[src/rtl/seg_arb_pkg.sv]
// Shared types and constants for the seven-segment display arbiter.
// The counter-width helper sizes counters from module parameters.
package seg_arb_pkg;

  typedef enum logic [1:0] {
    IDLE,
    SHOW,
    BLANK
  } seg_arb_state_t;

  localparam int NIBBLE_W = 4;
  localparam int SLOT_W   = 16;

  localparam int HOLD_CYCLES_DEF  = 1000;
  localparam int BLANK_CYCLES_DEF = 4;

  // A counter must be able to hold the value n itself, because the hold count saturates there.
  function automatic int cnt_w(input int n);
    return $clog2(n + 1);
  endfunction

  localparam int HOLD_CNT_W_DEF  = cnt_w(HOLD_CYCLES_DEF);
  localparam int BLANK_CNT_W_DEF = cnt_w(BLANK_CYCLES_DEF);

endpackage

[src/rtl/seg_rr_pick.sv]
// Combinational round-robin picker: the first set req bit found after 'last',
// searching upwards and wrapping around.
module seg_rr_pick
  import seg_arb_pkg::*;
#(
  parameter int N_REQ = 3,
  parameter int IDX_W = $clog2(N_REQ)
) (
  input  logic [N_REQ-1:0] req,
  input  logic [IDX_W-1:0] last,
  output logic             hit,
  output logic [IDX_W-1:0] idx
);

  // Walk the candidates from farthest to nearest so the nearest hit is written last.
  always_comb begin
    int cand;
    hit  = 1'b0;
    idx  = '0;
    cand = 0;
    for (int k = N_REQ; k >= 1; k--) begin
      cand = (int'(last) + k) % N_REQ;
      if (req[cand]) begin
        hit = 1'b1;
        idx = IDX_W'(cand);
      end
    end
  end

endmodule

[src/rtl/seg_disp_arbiter.sv]
// Round-robin arbiter that shares a four-digit seven-segment display between
// requesters. It enforces a minimum hold window and a fixed blank gap.
module seg_disp_arbiter
  import seg_arb_pkg::*;
#(
  parameter int N_REQ        = 3,
  parameter int HOLD_CYCLES  = HOLD_CYCLES_DEF,
  parameter int BLANK_CYCLES = BLANK_CYCLES_DEF
) (
  input  logic                       clk,
  input  logic                       rst,
  input  logic [N_REQ-1:0]           req,
  input  logic [SLOT_W*N_REQ-1:0]    data_in,
  output logic [N_REQ-1:0]           grant,
  output logic [NIBBLE_W-1:0]        data3,
  output logic [NIBBLE_W-1:0]        data2,
  output logic [NIBBLE_W-1:0]        data1,
  output logic [NIBBLE_W-1:0]        data0,
  output logic                       disp_en,
  output logic                       busy
);

  localparam int IDX_W   = $clog2(N_REQ);
  localparam int HOLD_W  = cnt_w(HOLD_CYCLES);
  localparam int BLANK_W = cnt_w(BLANK_CYCLES);

  seg_arb_state_t      state_q;
  logic [N_REQ-1:0]    grant_q;
  logic [SLOT_W-1:0]   data_q;
  logic                disp_en_q;
  logic                busy_q;
  logic [HOLD_W-1:0]   hold_q;
  logic [BLANK_W-1:0]  blank_q;
  logic [IDX_W-1:0]    last_q;

  logic [SLOT_W-1:0]   slot [N_REQ];
  logic                pick_hit;
  logic [IDX_W-1:0]    pick_idx;
  logic                owner_req;
  logic                other_req;
  logic                hold_done;
  logic                blank_last;

  for (genvar gi = 0; gi < N_REQ; gi++) begin : g_slot
    assign slot[gi] = data_in[SLOT_W*gi +: SLOT_W];
  end

  seg_rr_pick #(
    .N_REQ (N_REQ),
    .IDX_W (IDX_W)
  ) u_pick (
    .req  (req),
    .last (last_q),
    .hit  (pick_hit),
    .idx  (pick_idx)
  );

  assign owner_req  = |(req & grant_q);
  assign other_req  = |(req & ~grant_q);
  assign hold_done  = hold_q >= HOLD_W'(HOLD_CYCLES - 1);
  assign blank_last = blank_q == BLANK_W'(BLANK_CYCLES - 1);

  always_ff @(posedge clk) begin
    if (rst) begin
      state_q   <= IDLE;
      grant_q   <= '0;
      data_q    <= '0;
      disp_en_q <= 1'b0;
      busy_q    <= 1'b0;
      hold_q    <= '0;
      blank_q   <= '0;
      last_q    <= IDX_W'(N_REQ - 1);
    end else begin
      case (state_q)
        IDLE: begin
          if (pick_hit) begin
            state_q   <= SHOW;
            grant_q   <= N_REQ'(1) << pick_idx;
            last_q    <= pick_idx;
            data_q    <= slot[pick_idx];
            disp_en_q <= 1'b1;
            busy_q    <= 1'b1;
            hold_q    <= '0;
          end
        end

        SHOW: begin
          // An owner that drops its request leaves at once. A held owner yields only under contention.
          if (!owner_req || (hold_done && other_req)) begin
            state_q   <= BLANK;
            grant_q   <= '0;
            data_q    <= '0;
            disp_en_q <= 1'b0;
            blank_q   <= '0;
          end else begin
            data_q <= slot[last_q];
            if (hold_q != HOLD_W'(HOLD_CYCLES)) begin
              hold_q <= hold_q + 1'b1;
            end
          end
        end

        BLANK: begin
          if (blank_last) begin
            if (pick_hit) begin
              state_q   <= SHOW;
              grant_q   <= N_REQ'(1) << pick_idx;
              last_q    <= pick_idx;
              data_q    <= slot[pick_idx];
              disp_en_q <= 1'b1;
              hold_q    <= '0;
            end else begin
              state_q <= IDLE;
              busy_q  <= 1'b0;
            end
          end else begin
            blank_q <= blank_q + 1'b1;
          end
        end

        default: begin
          state_q <= IDLE;
        end
      endcase
    end
  end

  assign grant   = grant_q;
  assign data3   = data_q[15:12];
  assign data2   = data_q[11:8];
  assign data1   = data_q[7:4];
  assign data0   = data_q[3:0];
  assign disp_en = disp_en_q;
  assign busy    = busy_q;

endmodule

[config.mk]
export PLATFORM = ihp-sg13g2
export DESIGN_NAME = seg_disp_arbiter
export DESIGN_NICKNAME = d
export VERILOG_FILES = /design/src/rtl/seg_arb_pkg.sv /design/src/rtl/seg_rr_pick.sv /design/src/rtl/seg_disp_arbiter.sv
export SDC_FILE = /design/constraint.sdc
export NUM_CORES = 1
export LEC_CHECK = 0
export ABC_AREA = 1
export BUFFER_PORTS_ARGS = -buffer_cell sg13g2_buf_1
export CORE_MARGIN = 18
export CORE_UTILIZATION = 45
export DETAILED_ROUTE_END_ITERATION = 7
export PLACE_DENSITY = 0.71
export SLEW_MARGIN = 20
export SYNTH_ARGS = -nofsm -noshare
export SYNTH_HDL_FRONTEND = slang
export SYNTH_SLANG_ARGS = --single-unit
[constraint.sdc]
create_clock -name clk -period 1.15 [get_ports clk]
set_input_delay 0.1725 -clock clk [delete_from_list [all_inputs] [get_ports clk]]
set_output_delay 0.1725 -clock clk [all_outputs]
set_load 0.02 [all_outputs]
==> report_table.html, run 1 <==
<table>
<tr><th>Metric</th><th>Value</th></tr>
<tr><th colspan="2">Outcome</th></tr>
<tr><td>Result of the run</td><td>finished with violations</td></tr>
<tr><td>Violated checks</td><td>negative setup slack</td></tr>
<tr><th colspan="2">Logic synthesis</th></tr>
<tr><td>Most frequent cell after synthesis</td><td>sg13g2_a21oi_1</td></tr>
<tr><td>Area share of the largest cell type after synthesis</td><td>0.374</td></tr>
<tr><td>Cell count after synthesis</td><td>410</td></tr>
<tr><td>Most used standard cells in the synthesized netlist</td><td>61 x sg13g2_a21oi_1, 60 x sg13g2_nand2_1, 51 x sg13g2_o21ai_1</td></tr>
<tr><td>Synth area leaders</td><td>sg13g2_dfrbpq_1 37%, sg13g2_a21oi_1 11%, sg13g2_o21ai_1 9.3%</td></tr>
<tr><td>Area of the mapped netlist</td><td>approximately 5000 um^2</td></tr>
<tr><td>Leading register cell type out of synthesis</td><td>sg13g2_dfrbpq_1</td></tr>
<tr><td>Count of warnings emitted by yosys</td><td>1</td></tr>
<tr><td>Top cell type by total area after synthesis</td><td>sg13g2_dfrbpq_1</td></tr>
<tr><td>FF+latch count, synth</td><td>38</td></tr>
<tr><td>Seq/Total Area, Yosys</td><td>0.374</td></tr>
<tr><td>Mean instance size in the synthesized netlist</td><td>12.1 um^2</td></tr>
<tr><td>Post-synth cell types</td><td>27</td></tr>
<tr><th colspan="2">Detailed routing</th></tr>
<tr><td>Total DRC errors in the routed layout</td><td>0</td></tr>
<tr><td>Vias</td><td>about 3,400</td></tr>
<tr><td>Number of DRC markers after the initial detailed-route iteration</td><td>approximately 320</td></tr>
<tr><td>Count of nets left with antenna violations after detail routing</td><td>0</td></tr>
<tr><td>1st-pass router iterations</td><td>4</td></tr>
<tr><td>Routed Wire Length</td><td>13,100 um</td></tr>
<tr><td>DRT Metal2 WL</td><td>about 7000 um</td></tr>
<tr><td>Routed length per placed instance</td><td>20.6 um</td></tr>
<tr><td>Amount of wire on Metal3 after detailed routing</td><td>~5400 um</td></tr>
<tr><td>Routed Metal4 length</td><td>around 600 um</td></tr>
<tr><td>Vias per std cell</td><td>5.39</td></tr>
<tr><th colspan="2">Clock tree</th></tr>
<tr><td>Largest buffer count on any clock path</td><td>2</td></tr>
<tr><td>Clock tree from TritonCTS</td><td>done</td></tr>
<tr><td>Count of hold buffers inserted by post-cts repair</td><td>0</td></tr>
<tr><td>H-tree levels</td><td>3</td></tr>
<tr><td>Clock buffer count from CTS</td><td>9</td></tr>
<tr><td>Root cell of the clock tree</td><td>sg13g2_buf_4</td></tr>
<tr><td>Clock insertion delay at the later pin of the skew report</td><td>between 0.2 and 0.25 ns</td></tr>
<tr><td>Clock-pin transition on the worst setup and hold timing paths</td><td>around 0.05 ns</td></tr>
<tr><td>Total number of clock tree sinks</td><td>38</td></tr>
<tr><th colspan="2">STA</th></tr>
<tr><td>Worst Slack Setup Final</td><td>-0.106 ns</td></tr>
<tr><td>Clock Skews</td><td>approximately 0.0085 ns</td></tr>
<tr><td>Peak Freq</td><td>around 0.8 GHz</td></tr>
<tr><td>Number of max-fanout violations in the final report</td><td>0</td></tr>
<tr><td>Setup TNS Final</td><td>-1.39 ns</td></tr>
<tr><td>Normalized max-slew margin</td><td>0.920</td></tr>
<tr><td>Number of pins with negative max-slew slack in the final report</td><td>0</td></tr>
<tr><td>Total of endpoints with negative setup slack in the final report</td><td>27</td></tr>
<tr><td>Number of hold violations in the final report</td><td>0</td></tr>
<tr><td>Final Critical Period</td><td>~1.3 ns</td></tr>
<tr><td>Fraction of the cycle the final worst path needs</td><td>1.09</td></tr>
<tr><td>RSZ-0062 raised after global routing</td><td>true</td></tr>
<tr><td>Worst-Margin Slew</td><td>approximately 0.2 ns</td></tr>
<tr><th colspan="2">Layout</th></tr>
<tr><td>FILL cells</td><td>~570</td></tr>
<tr><td>Number of diodes</td><td>0</td></tr>
<tr><td>Final Util</td><td>0.669</td></tr>
<tr><td>Final #Nets</td><td>~680</td></tr>
<tr><td>Sequential cell area</td><td>between 1500 and 2000 um^2</td></tr>
<tr><td>Share of post-route cells with drive strength above 1</td><td>0.194</td></tr>
<tr><td>Syn-to-layout area delta</td><td>43.6%</td></tr>
<tr><td>Area of the multi-input gates</td><td>around 2800 um^2</td></tr>
<tr><th colspan="2">Die</th></tr>
<tr><td>Die height</td><td>~140 um</td></tr>
<tr><td>Row Count</td><td>27</td></tr>
<tr><td>Core region area</td><td>10,700 um^2</td></tr>
<tr><td>Starting density of the core</td><td>0.466</td></tr>
<tr><td>Die X</td><td>roughly 140 um</td></tr>
<tr><td>Number of well-tap cells placed</td><td>0</td></tr>
<tr><td>Boundary pin count</td><td>between 70 and 80</td></tr>
<tr><td>Die area</td><td>19,900 um^2</td></tr>
<tr><th colspan="2">Run</th></tr>
<tr><td>MaxCap Viol Count</td><td>0</td></tr>
<tr><th colspan="2">Power</th></tr>
<tr><td>Leakage dissipation</td><td>about 0.26 uW</td></tr>
<tr><td>Peak VDD IR</td><td>approximately 0.013 V</td></tr>
<tr><td>Power density over cell area</td><td>about 660 nW/um^2</td></tr>
<tr><th colspan="2">Place</th></tr>
<tr><td>Detailed placer's ending HPWL</td><td>between 10,000 and 15,000 um</td></tr>
<tr><td>Global placement routability congestion</td><td>around 0.49</td></tr>
<tr><td>Count of buffers from port buffering</td><td>73</td></tr>
<tr><td>Post-place setup slack</td><td>-0.126 ns</td></tr>
<tr><th colspan="2">Min path</th></tr>
<tr><td>Worst hold-check path type</td><td>in2reg</td></tr>
<tr><td>Start point of the worst hold path</td><td>data_in[34]</td></tr>
<tr><td>Worst hold path stage count</td><td>3</td></tr>
<tr><td>Worst Hold Path EP</td><td>data_q[2]$_SDFFE_PP0P_</td></tr>
<tr><th colspan="2">Critical path</th></tr>
<tr><td>Worst Setup Start Kind</td><td>register</td></tr>
<tr><td>CP top delay family</td><td>buffers and inverters</td></tr>
<tr><td>Critical Path Max Stage Delay</td><td>0.19 ns</td></tr>
<tr><td>Number of cell instances on the worst register-to-register path</td><td>14</td></tr>
<tr><td>Largest driver fanout on the critical path</td><td>2</td></tr>
<tr><td>Reg-to-Reg Start</td><td>hold_q[9]$_SDFFE_PP0P_</td></tr>
<tr><td>RR Endpoint</td><td>hold_q[9]$_SDFFE_PP0P_</td></tr>
<tr><td>Critical Setup Path Class</td><td>reg2reg</td></tr>
<tr><td>Buffers &amp; Inverters on Critical Path</td><td>11</td></tr>
<tr><td>WP data required</td><td>roughly 1.3 ns</td></tr>
<tr><td>Slowest cell on crit path</td><td>sg13g2_dfrbpq_1</td></tr>
<tr><td>Slack of the worst reg-to-reg path</td><td>-0.11 ns</td></tr>
<tr><td>Critical Path Sink Type</td><td>register</td></tr>
<tr><td>Arr. time, crit path</td><td>about 1.4 ns</td></tr>
<tr><td>Critical-path cell list</td><td>buf_1 &gt; buf_1 &gt; buf_1 &gt; buf_1 &gt; buf_1 &gt; buf_1 &gt; buf_1 &gt; buf_1 &gt; buf_1 &gt; buf_2 &gt; inv_1 &gt; a21oi_2 &gt; nand2_1 &gt; a21oi_1</td></tr>
<tr><td>Most numerous cell on the critical path</td><td>sg13g2_buf_1</td></tr>
<tr><th colspan="2">Global routing</th></tr>
<tr><td>Pin count of the biggest net entering global routing</td><td>9</td></tr>
<tr><td>First-pass GRT wire length</td><td>between 20,000 and 25,000 um</td></tr>
<tr><td>Number of global-route vias before repair</td><td>roughly 3,400</td></tr>
<tr><td>Grt ovf</td><td>0</td></tr>
<tr><td>Number of antenna violations at the first check in global routing</td><td>0</td></tr>
<tr><td>Global Route Usage Sum</td><td>0.0903</td></tr>
</table>
through the flow:
| stage | hold slack [ns] | cell area, um^2 | power (uW) | instances |
|---|---|---|---|---|
| floorplan | 0.258 | 5290 | 3160 | 447 |
| global placement | 0.270 | 6460 | 3760 | 598 |
| detailed placement | 0.280 | 6460 | 3780 | 598 |
| CTS | 0.149 | 6880 | 4620 | 622 |
| global route | 0.143 | 7150 | 5020 | 635 |
| finish | 0.162 | 7150 | 4730 | 635 |
worst max path at each step:
stage	start	to	depth (start not counted)
floorplan	last_q[1]$_SDFFE_PP1P_	data_q[14]$_SDFFE_PP0P_	11
global placement	last_q[1]$_SDFFE_PP1P_	data_q[14]$_SDFFE_PP0P_	11
detailed placement	last_q[1]$_SDFFE_PP1P_	data_q[6]$_SDFFE_PP0P_	11
CTS	last_q[1]$_SDFFE_PP1P_	data_q[6]$_SDFFE_PP0P_	13
global route	hold_q[9]$_SDFFE_PP0P_	hold_q[9]$_SDFFE_PP0P_	14
finish	hold_q[9]$_SDFFE_PP0P_	hold_q[9]$_SDFFE_PP0P_	14
layout by cell type, fill, tap and decap left out, types with 2 or more instances in the layout:
| cell type | count |
|---|---|
| sg13g2_buf_1 | 156 |
| sg13g2_o21ai_1 | 51 |
| sg13g2_nand2_1 | 49 |
| sg13g2_inv_1 | 49 |
| sg13g2_a21oi_1 | 41 |
| sg13g2_tiehi | 38 |
| sg13g2_dfrbpq_1 | 31 |
| sg13g2_nor2_1 | 30 |
| sg13g2_nand3_1 | 25 |
| sg13g2_nand2_2 | 22 |
| sg13g2_a21oi_2 | 22 |
| sg13g2_buf_4 | 15 |
| sg13g2_buf_2 | 15 |
| sg13g2_buf_8 | 13 |
| sg13g2_nor2_2 | 12 |
| sg13g2_nand2b_1 | 10 |
| sg13g2_nor2b_1 | 8 |
| sg13g2_a22oi_1 | 8 |
| sg13g2_dfrbpq_2 | 7 |
| sg13g2_inv_2 | 6 |
| sg13g2_nor3_1 | 5 |
| sg13g2_nand4_1 | 5 |
| sg13g2_nor3_2 | 5 |
| sg13g2_inv_4 | 4 |
| sg13g2_and2_1 | 3 |
| sg13g2_nor2b_2 | 2 |
cell type report:
| class | instances | share of cell area |
|---|---|---|
| Multi-Input combinational cell | 301 | 0.399 |
| Clock buffer | 14 | 0.0234 |
| Sequential cell | 38 | 0.262 |
| Tie cell | 38 | 0.0386 |
| Timing Repair Buffer | 185 | 0.228 |
| Inverter | 57 | 0.0480 |
| Clock inverter | 2 | 0.00152 |
where the power goes:
part	switching, uW	internal (uW)
Combinational	1090	806
Sequential	88.0	2090
Clock	326	341
Total	1500	3230
cells by family after synthesis:
| logic type | Yosys count | synth area share |
|---|---|---|
| simple gates | 177 | 0.297 |
| compound gates | 124 | 0.233 |
| flops | 38 | 0.374 |
| buf+inv | 70 | 0.0941 |
| other cells | 1 | 0.00146 |
tightest hold or removal path: cells and delay by family:
family | cells | cell delay (ns)
AO/OA/AOI/OAI | 2 | 0.13
buffers and inverters | 1 | 0.07
routing by layer:
layer   share of wire  up-vias  GRT usage
Metal5       0.000076        -          0
Metal1              -     1794          -
Metal2           0.54     1515      0.235
Metal3           0.42      112      0.136
Metal4          0.046        2    0.00259
registers in the layout (all words and copies together) (netlist names):
register and flops:
last_q 2, state_q 2, data_q 16, blank_q 3
grant 3, disp_en 1, hold_q 10, busy 1
repair_timing:
item | in CTS | in global routing
resized for setup | 29 | 34
endpoints found under the setup margin | 26 | 36
pin swaps | 24 | 15
endpoints found under the hold margin | 0 | 0
setup buffers | 8 | 14
No activity file was read; power rests on OpenSTA's default activity.
==> run 2: changes to the inputs <==
SYNTH_HIERARCHICAL = 1   (was default)
TNS_END_PERCENT = 30   (was default)
==> report_table.html, run 2 <==
<table>
<tr><th>Metric</th><th>Value</th></tr>
<tr><th colspan="2">Outcome</th></tr>
<tr><td>Result of the run</td><td>finished with violations</td></tr>
<tr><td>Violated checks</td><td>negative setup slack</td></tr>
<tr><th colspan="2">STA</th></tr>
<tr><td>Worst hold slack</td><td>around 0.17 ns</td></tr>
<tr><td>RSZ-0062 raised after global routing</td><td>true</td></tr>
<tr><td>Normalized max-slew margin</td><td>0.923</td></tr>
<tr><td>Worst Slack Setup Final</td><td>-0.228 ns</td></tr>
<tr><td>Clock Skews</td><td>around 0.0084 ns</td></tr>
<tr><td>Number of max-fanout violations in the final report</td><td>0</td></tr>
<tr><td>Final Critical Period</td><td>1.38 ns</td></tr>
<tr><td>Number of hold violations in the final report</td><td>0</td></tr>
<tr><td>Worst-Margin Slew</td><td>approximately 0.19 ns</td></tr>
<tr><td>Fraction of the cycle the final worst path needs</td><td>1.20</td></tr>
<tr><td>Peak Freq</td><td>0.726 GHz</td></tr>
<tr><td>Number of pins with negative max-slew slack in the final report</td><td>0</td></tr>
<tr><td>Total of endpoints with negative setup slack in the final report</td><td>21</td></tr>
<tr><th colspan="2">Detailed routing</th></tr>
<tr><td>1st-pass router iterations</td><td>4</td></tr>
<tr><td>Vias per std cell</td><td>approximately 5.6</td></tr>
<tr><td>Routed Metal4 length</td><td>about 810 um</td></tr>
<tr><td>Total DRC errors in the routed layout</td><td>0</td></tr>
<tr><td>Number of DRC markers after the initial detailed-route iteration</td><td>a little under 200</td></tr>
<tr><td>Count of nets left with antenna violations after detail routing</td><td>0</td></tr>
<tr><td>Vias</td><td>~3,400</td></tr>
<tr><td>Routed Wire Length</td><td>12,800 um</td></tr>
<tr><td>Routed length per placed instance</td><td>21.4 um</td></tr>
<tr><td>DRT Metal2 WL</td><td>between 6000 and 7000 um</td></tr>
<tr><td>Amount of wire on Metal3 after detailed routing</td><td>approximately 5300 um</td></tr>
<tr><th colspan="2">Power</th></tr>
<tr><td>Peak VDD IR</td><td>0.00880 V</td></tr>
<tr><td>Leakage dissipation</td><td>about 0.27 uW</td></tr>
<tr><td>Power density over cell area</td><td>763 nW/um^2</td></tr>
<tr><th colspan="2">Global routing</th></tr>
<tr><td>Grt ovf</td><td>0</td></tr>
<tr><td>Number of global-route vias before repair</td><td>3,329</td></tr>
<tr><td>Pin count of the biggest net entering global routing</td><td>9</td></tr>
<tr><td>First-pass GRT wire length</td><td>a little over 20,000 um</td></tr>
<tr><td>Global Route Usage Sum</td><td>0.0882</td></tr>
<tr><td>Number of antenna violations at the first check in global routing</td><td>0</td></tr>
<tr><th colspan="2">Critical path</th></tr>
<tr><td>Slack of the worst reg-to-reg path</td><td>-0.23 ns</td></tr>
<tr><td>RR Endpoint</td><td>data_q[11]$_SDFFE_PP0P_</td></tr>
<tr><td>Critical Path Max Stage Delay</td><td>around 0.22 ns</td></tr>
<tr><td>Critical Setup Path Class</td><td>reg2reg</td></tr>
<tr><td>Arr. time, crit path</td><td>1.48 ns</td></tr>
<tr><td>Number of cell instances on the worst register-to-register path</td><td>13</td></tr>
<tr><td>Largest driver fanout on the critical path</td><td>6</td></tr>
<tr><td>Worst Setup Start Kind</td><td>register</td></tr>
<tr><td>Critical Path Sink Type</td><td>register</td></tr>
<tr><td>CP top delay family</td><td>simple AND/OR/NAND/NOR gates</td></tr>
<tr><td>WP data required</td><td>between 1 and 1.5 ns</td></tr>
<tr><td>Critical-path cell list</td><td>buf_1 &gt; nor2_2 &gt; nand2_1 &gt; nand2_2 &gt; nor3_2 &gt; inv_2 &gt; nor2_2 &gt; inv_2 &gt; nor2_2 &gt; inv_2 &gt; o21ai_1 &gt; nor2_1 &gt; a21oi_1</td></tr>
<tr><td>Reg-to-Reg Start</td><td>last_q[0]$_SDFFE_PP0P_</td></tr>
<tr><td>Buffers &amp; Inverters on Critical Path</td><td>4</td></tr>
<tr><td>Slowest cell on crit path</td><td>sg13g2_dfrbpq_2</td></tr>
<tr><th colspan="2">Logic synthesis</th></tr>
<tr><td>Most used standard cells in the synthesized netlist</td><td>57 x sg13g2_nand2_1, 53 x sg13g2_o21ai_1, 44 x sg13g2_a21oi_1</td></tr>
<tr><td>Seq/Total Area, Yosys</td><td>0.365</td></tr>
<tr><td>Area fraction in and, or, nand and nor cells after synthesis</td><td>0.344</td></tr>
<tr><td>Top cell type by total area after synthesis</td><td>sg13g2_dfrbpq_1</td></tr>
<tr><td>Dominant combinational cell family by area after synthesis</td><td>simple AND/OR/NAND/NOR gates</td></tr>
<tr><td>Leading register cell type out of synthesis</td><td>sg13g2_dfrbpq_1</td></tr>
<tr><td>Count of warnings emitted by yosys</td><td>4</td></tr>
<tr><td>Area share of the largest cell type after synthesis</td><td>0.365</td></tr>
<tr><td>Most frequent cell after synthesis</td><td>sg13g2_nand2_1</td></tr>
<tr><td>Mux cell area share after synthesis</td><td>0</td></tr>
<tr><td>FF+latch count, synth</td><td>38</td></tr>
<tr><td>Post-synth cell types</td><td>30</td></tr>
<tr><td>Area of the mapped netlist</td><td>between 5000 and 6000 um^2</td></tr>
<tr><td>Mean instance size in the synthesized netlist</td><td>12.5 um^2</td></tr>
<tr><td>Parity-gate share of the synthesized area counting xor and xnor cells</td><td>0.00285</td></tr>
<tr><td>Cell count after synthesis</td><td>around 410</td></tr>
<tr><td>Synth area leaders</td><td>sg13g2_dfrbpq_1 37%, sg13g2_o21ai_1 9.4%, sg13g2_nand2_1 8.1%</td></tr>
<tr><td>Compound-cell area share of the yosys netlist</td><td>0.204</td></tr>
<tr><th colspan="2">Place</th></tr>
<tr><td>Detailed placer's ending HPWL</td><td>approximately 9900 um</td></tr>
<tr><td>Count of buffers from port buffering</td><td>73</td></tr>
<tr><td>Area post-placement</td><td>approximately 6300 um^2</td></tr>
<tr><td>Global placement routability congestion</td><td>0.558</td></tr>
<tr><td>Post-place setup slack</td><td>-0.215 ns</td></tr>
<tr><th colspan="2">Layout</th></tr>
<tr><td>Post-layout instance area</td><td>slightly below 7000 um^2</td></tr>
<tr><td>Registers with the most flip-flops</td><td>data_q: 16 flops, hold_q: 10 flops</td></tr>
<tr><td>Share of post-route cells with drive strength above 1</td><td>0.176</td></tr>
<tr><td>Top library cells by usage in the layout, fill and taps aside</td><td>128 x sg13g2_buf_1, 53 x sg13g2_o21ai_1, 52 x sg13g2_nand2_1, 44 x sg13g2_a21oi_1, 38 x sg13g2_tiehi</td></tr>
<tr><td>Most common cell after layout, fill and taps aside</td><td>sg13g2_buf_1</td></tr>
<tr><td>Syn-to-layout area delta</td><td>33.3%</td></tr>
<tr><td>Sequential cell area</td><td>approximately 1900 um^2</td></tr>
<tr><td>Max FFs per register</td><td>16</td></tr>
<tr><td>FILL cells</td><td>646</td></tr>
<tr><td>Register ranked first by flip-flop count</td><td>data_q</td></tr>
<tr><td>Number of diodes</td><td>0</td></tr>
<tr><td>Area of the multi-input gates</td><td>2920 um^2</td></tr>
<tr><td>Final #Nets</td><td>~650</td></tr>
<tr><th colspan="2">Min path</th></tr>
<tr><td>Start point of the worst hold path</td><td>rst</td></tr>
<tr><td>Worst hold-check path type</td><td>in2reg</td></tr>
<tr><td>Worst Hold Path EP</td><td>busy$_SDFFE_PP0P_</td></tr>
<tr><td>Worst hold path stage count</td><td>2</td></tr>
<tr><th colspan="2">Clock tree</th></tr>
<tr><td>Clock buffer count from CTS</td><td>9</td></tr>
<tr><td>Clock insertion delay at the later pin of the skew report</td><td>roughly 0.23 ns</td></tr>
<tr><td>Largest buffer count on any clock path</td><td>2</td></tr>
<tr><td>Root cell of the clock tree</td><td>sg13g2_buf_4</td></tr>
<tr><td>H-tree levels</td><td>3</td></tr>
<tr><td>Clock tree from TritonCTS</td><td>done</td></tr>
<tr><td>Total number of clock tree sinks</td><td>38</td></tr>
<tr><td>Clock-pin transition on the worst setup and hold timing paths</td><td>approximately 0.05 ns</td></tr>
<tr><th colspan="2">Die</th></tr>
<tr><td>Number of well-tap cells placed</td><td>0</td></tr>
<tr><td>Die X</td><td>roughly 140 um</td></tr>
<tr><td>Die height</td><td>around 140 um</td></tr>
<tr><td>Boundary pin count</td><td>74</td></tr>
<tr><td>Die area</td><td>a little over 20,000 um^2</td></tr>
<tr><td>Starting density of the core</td><td>0.471</td></tr>
<tr><td>Core region area</td><td>approximately 11,000 um^2</td></tr>
<tr><td>Row Count</td><td>27</td></tr>
<tr><th colspan="2">Run</th></tr>
<tr><td>MaxCap Viol Count</td><td>0</td></tr>
</table>
## run 2: where the power goes
part	internal [uW]	total [uW]	switching, uW
sequential	2160	2280	120
combinational	946	2240	1300
clock	341	665	324
total	3450	5190	1740
## run 2: cells by family after synthesis
group | Yosys count
and+or+nand+nor | 202
AOI/OAI and AO/OA | 111
buffers and inverters | 55
DFF | 38
xor gates and xnor gates | 1
other | 1
## run 2: repair_timing
action | in CTS | in global routing
setup buffers | 15 | 4
endpoints found under the setup margin | 20 | 34
pin swaps | 14 | 16
gates resized for setup | 20 | 24
hold buffers | 0 | 0
## run 2: per-stage QoR
stage / setup TNS [ns] / util / cells / total power (uW)
after floorplan: -0.688 / - / 445 / 3540
after global placement: -2.64 / 0.584 / 566 / 4230
after detailed placement: -3.91 / 0.584 / 566 / 4270
after CTS: -1.74 / 0.621 / 596 / 5130
after global routing: -6.04 / 0.628 / 598 / 5520
final: -3.68 / 0.628 / 598 / 5190
## run 2: worst max-delay path by stage
stage                           start                       to  depth (start not counted)
2_1_floorplan  last_q[0]$_SDFFE_PP0P_  data_q[11]$_SDFFE_PP0P_                         12
3_3_place_gp   last_q[0]$_SDFFE_PP0P_   data_q[3]$_SDFFE_PP0P_                         12
3_5_place_dp   last_q[0]$_SDFFE_PP0P_   data_q[3]$_SDFFE_PP0P_                         11
4_1_cts        last_q[0]$_SDFFE_PP0P_  data_q[15]$_SDFFE_PP0P_                         12
5_1_grt        last_q[0]$_SDFFE_PP0P_  data_q[11]$_SDFFE_PP0P_                         13
6_report       last_q[0]$_SDFFE_PP0P_  data_q[11]$_SDFFE_PP0P_                         13
## run 2: layout make-up
cell class,count,share of cell area
sequential,38,0.276
clock inverter,2,0.00160
clock buffer,14,0.0245
timing repair buffer,153,0.192
multi-input combinational,314,0.429
inverter,39,0.0355
tie,38,0.0406
## run 2: per-layer routing
layer / GRT usage / share of wire / vias to the layer above
Metal5: 0 / 0 / -
Metal4: 0.00438 / 0.063 / 0
Metal3: 0.130 / 0.42 / 151
Metal2: 0.231 / 0.52 / 1476
Metal1: - / - / 1731
==> run 3: changes to the inputs <==
CTS_BUF_LIST = sg13g2_buf_8   (was default)
REMOVE_ABC_BUFFERS = 1   (was default)
SLEW_MARGIN = 25   (was 20)
==> report_table.html, run 3 (synthesis results as in run 2) <==
<table>
<tr><th>Metric</th><th>Value</th></tr>
<tr><th colspan="2">Power</th></tr>
<tr><td>Leakage dissipation</td><td>0.282 uW</td></tr>
<tr><td>Clock Power Share</td><td>0.178</td></tr>
<tr><td>Int Power</td><td>around 3600 uW</td></tr>
<tr><td>Portion of total power attributed to sequential cells</td><td>0.425</td></tr>
<tr><td>Peak VDD IR</td><td>about 0.026 V</td></tr>
<tr><td>Power density over cell area</td><td>~790 nW/um^2</td></tr>
<tr><td>Switching power summed over all nets</td><td>about 1700 uW</td></tr>
<tr><td>Fraction of power spent switching nets</td><td>0.324</td></tr>
<tr><td>Proportion of power drawn by combinational gates</td><td>0.397</td></tr>
<tr><th colspan="2">Die</th></tr>
<tr><td>Die area</td><td>around 20,000 um^2</td></tr>
<tr><td>Die X</td><td>around 140 um</td></tr>
<tr><td>Boundary pin count</td><td>74</td></tr>
<tr><td>Row Count</td><td>27</td></tr>
<tr><td>Die height</td><td>142 um</td></tr>
<tr><td>Number of well-tap cells placed</td><td>0</td></tr>
<tr><td>Core region area</td><td>approximately 11,000 um^2</td></tr>
<tr><td>Starting density of the core</td><td>0.471</td></tr>
<tr><th colspan="2">Layout</th></tr>
<tr><td>Most common cell after layout, fill and taps aside</td><td>sg13g2_buf_1</td></tr>
<tr><td>Registers with the most flip-flops</td><td>data_q: 16 flops, hold_q: 10 flops</td></tr>
<tr><td>Final Util</td><td>0.628</td></tr>
<tr><td>Post-route insts no fill</td><td>about 590</td></tr>
<tr><td>Register ranked first by flip-flop count</td><td>data_q</td></tr>
<tr><td>Share of post-route cells with drive strength above 1</td><td>0.167</td></tr>
<tr><td>Max FFs per register</td><td>16</td></tr>
<tr><td>Syn-to-layout area delta</td><td>33.4%</td></tr>
<tr><td>Final #Nets</td><td>645</td></tr>
<tr><td>Number of diodes</td><td>0</td></tr>
<tr><td>Top library cells by usage in the layout, fill and taps aside</td><td>126 x sg13g2_buf_1, 53 x sg13g2_o21ai_1, 52 x sg13g2_nand2_1, 42 x sg13g2_a21oi_1, 38 x sg13g2_tiehi</td></tr>
<tr><th colspan="2">Global routing</th></tr>
<tr><td>Number of antenna violations at the first check in global routing</td><td>0</td></tr>
<tr><td>First-pass GRT wire length</td><td>slightly below 20,000 um</td></tr>
<tr><td>Grt ovf</td><td>0</td></tr>
<tr><td>Global Route Usage Sum</td><td>0.0848</td></tr>
<tr><td>Grt Metal4 use</td><td>0</td></tr>
<tr><td>Number of global-route vias before repair</td><td>approximately 3,300</td></tr>
<tr><td>Pin count of the biggest net entering global routing</td><td>9</td></tr>
<tr><td>Most used routing layer</td><td>Metal2</td></tr>
<tr><td>Metal2 Use GR</td><td>0.212</td></tr>
<tr><td>Metal3 Use GR</td><td>0.135</td></tr>
<tr><th colspan="2">Outcome</th></tr>
<tr><td>Result of the run</td><td>finished with violations</td></tr>
<tr><td>Violated checks</td><td>negative setup slack</td></tr>
<tr><th colspan="2">Critical path</th></tr>
<tr><td>Worst Setup Start Kind</td><td>register</td></tr>
<tr><td>Reg-to-Reg Start</td><td>last_q[0]$_SDFFE_PP0P_</td></tr>
<tr><td>Slowest cell on crit path</td><td>sg13g2_dfrbpq_2</td></tr>
<tr><td>Last element of the critical path</td><td>data_q[12]$_SDFFE_PP0P_</td></tr>
<tr><td>Critical Path Sink Type</td><td>register</td></tr>
<tr><td>Largest driver fanout on the critical path</td><td>5</td></tr>
<tr><td>Most numerous cell on the critical path</td><td>sg13g2_nand2_2</td></tr>
<tr><td>Number of cell instances on the worst register-to-register path</td><td>12</td></tr>
<tr><td>Critical-path cell list</td><td>xnor2_1 &gt; nand2_2 &gt; nand2_2 &gt; nor2b_2 &gt; nand2_2 &gt; nand2_2 &gt; nor2_2 &gt; nor2b_2 &gt; buf_2 &gt; a22oi_1 &gt; and3_1 &gt; a21oi_1</td></tr>
<tr><td>RR Endpoint</td><td>data_q[12]$_SDFFE_PP0P_</td></tr>
<tr><td>Arr. time, crit path</td><td>1.36 ns</td></tr>
<tr><td>Critical Setup Path Class</td><td>reg2reg</td></tr>
<tr><td>Slack of the worst reg-to-reg path</td><td>-0.16 ns</td></tr>
<tr><td>Critical Path Max Stage Delay</td><td>between 0.2 and 0.25 ns</td></tr>
<tr><td>WP data required</td><td>1.20 ns</td></tr>
<tr><td>Critical Path Start</td><td>last_q[0]$_SDFFE_PP0P_</td></tr>
<tr><th colspan="2">Min path</th></tr>
<tr><td>Worst hold-check path type</td><td>in2reg</td></tr>
<tr><th colspan="2">STA</th></tr>
<tr><td>Worst-Margin Slew</td><td>around 0.21 ns</td></tr>
<tr><td>Peak Freq</td><td>approximately 0.76 GHz</td></tr>
<tr><td>Worst Slack Setup Final</td><td>-0.160 ns</td></tr>
<tr><td>Normalized max-slew margin</td><td>0.916</td></tr>
<tr><td>Number of hold violations in the final report</td><td>0</td></tr>
<tr><td>RSZ-0062 raised after global routing</td><td>true</td></tr>
<tr><td>Fraction of the cycle the final worst path needs</td><td>1.14</td></tr>
<tr><td>Setup TNS Final</td><td>-2.24 ns</td></tr>
<tr><td>Final Critical Period</td><td>~1.3 ns</td></tr>
<tr><td>Total of endpoints with negative setup slack in the final report</td><td>19</td></tr>
<tr><td>Clock Skews</td><td>around 0.0038 ns</td></tr>
<tr><td>Number of pins with negative max-slew slack in the final report</td><td>0</td></tr>
<tr><td>Number of max-fanout violations in the final report</td><td>0</td></tr>
<tr><th colspan="2">Detailed routing</th></tr>
<tr><td>DRT Metal2 WL</td><td>roughly 6400 um</td></tr>
<tr><td>Routed Metal4 length</td><td>about 370 um</td></tr>
<tr><td>Amount of wire on Metal3 after detailed routing</td><td>approximately 5400 um</td></tr>
<tr><td>Vias</td><td>about 3,200</td></tr>
<tr><td>Count of nets left with antenna violations after detail routing</td><td>0</td></tr>
<tr><td>Vias per std cell</td><td>5.37</td></tr>
<tr><td>Total DRC errors in the routed layout</td><td>0</td></tr>
<tr><td>Routed Wire Length</td><td>between 10,000 and 15,000 um</td></tr>
<tr><td>1st-pass router iterations</td><td>4</td></tr>
<tr><td>Number of DRC markers after the initial detailed-route iteration</td><td>203</td></tr>
<tr><td>Routed length per placed instance</td><td>just over 20 um</td></tr>
<tr><th colspan="2">Place</th></tr>
<tr><td>Count of buffers from port buffering</td><td>73</td></tr>
<tr><td>Instance count after placement with tap cells included</td><td>approximately 580</td></tr>
<tr><td>Detailed placer's ending HPWL</td><td>9930 um</td></tr>
<tr><td>Global placement routability congestion</td><td>approximately 0.58</td></tr>
<tr><th colspan="2">Clock tree</th></tr>
<tr><td>Clock buffer count from CTS</td><td>9</td></tr>
<tr><td>Clock tree from TritonCTS</td><td>done</td></tr>
<tr><td>Total number of clock tree sinks</td><td>38</td></tr>
<tr><td>Root cell of the clock tree</td><td>sg13g2_buf_8</td></tr>
<tr><td>Count of hold buffers inserted by post-cts repair</td><td>0</td></tr>
<tr><td>Clock-pin transition on the worst setup and hold timing paths</td><td>roughly 0.03 ns</td></tr>
<tr><td>H-tree levels</td><td>3</td></tr>
<tr><td>Largest buffer count on any clock path</td><td>2</td></tr>
<tr><td>Clock insertion delay at the later pin of the skew report</td><td>0.17 ns</td></tr>
<tr><th colspan="2">Run</th></tr>
<tr><td>MaxCap Viol Count</td><td>0</td></tr>
</table>
run 3: cell count changes in the layout (fill, tap and decap cells not counted), sizes merged:
cell / before / now
buf: 167 / 161
run 3: power by group through the flow:
| stage | registers [uW] | logic, uW | clock network [uW] |
|---|---|---|---|
| floorplan | 2440 | 954 | 0 |
| global placement | 2290 | 1960 | 0 |
| detailed placement | 2290 | 1970 | 0 |
| CTS | 2280 | 2040 | 975 |
| global route | 2310 | 2370 | 1020 |
| finish | 2280 | 2140 | 957 |
run 3: metrics by stage:
| step | hold slack [ns] | power, uW | setup WS (ns) | area, um^2 |
|---|---|---|---|---|
| 2_1_floorplan | 0.225 | 3390 | -0.527 | 5180 |
| 3_3_place_gp | 0.275 | 4250 | -0.204 | 6370 |
| 3_5_place_dp | 0.283 | 4270 | -0.211 | 6370 |
| 4_1_cts | 0.227 | 5290 | -0.122 | 6670 |
| 5_1_grt | 0.271 | 5710 | -0.253 | 6800 |
| 6_report | 0.250 | 5380 | -0.160 | 6800 |
run 3: worst min path at each step:
stage	slack [ns]	depth (start not counted)	start	to
global placement	0.27	2	disp_en$_SDFFE_PP0P_	disp_en$_SDFFE_PP0P_
detailed placement	0.28	2	disp_en$_SDFFE_PP0P_	disp_en$_SDFFE_PP0P_
floorplan	0.23	1	rst	busy$_SDFFE_PP0P_
global route	0.27	2	rst	grant[2]$_SDFFE_PP0P_
finish	0.25	2	rst	hold_q[1]$_SDFFE_PP0P_
CTS	0.23	2	rst	hold_q[1]$_SDFFE_PP0P_
run 3: metal layers:
metal | up-vias | share of wire
Metal4 | 0 | 0.030
Metal3 | 75 | 0.44
Metal5 | - | 0
Metal1 | 1729 | -
Metal2 | 1373 | 0.53
run 3: area by class of cell:
type / count / area [um^2]
fill: 610 / 4020
multi-input combinational: 314 / 2930
sequential: 38 / 1870
timing repair buffer: 152 / 1250
tie: 38 / 276
inverter: 39 / 245
clock buffer: 9 / 212
clock inverter: 2 / 10.9
run 3: worst max-delay path, delay by kind of cell (launching register included):
family,cells,cell delay [ns]
buffers and inverters,1,0.13
AOI/OAI and AO/OA,2,0.12
xor gates and xnor gates,1,0.10
DFF,1,0.21
and+or+nand+nor,8,0.62
run 3: repair_timing:
action | CTS | global route
setup endpoints to repair | 20 | 32
setup buffers | 1 | 2
gates resized for setup | 16 | 31
pin swaps | 5 | 9
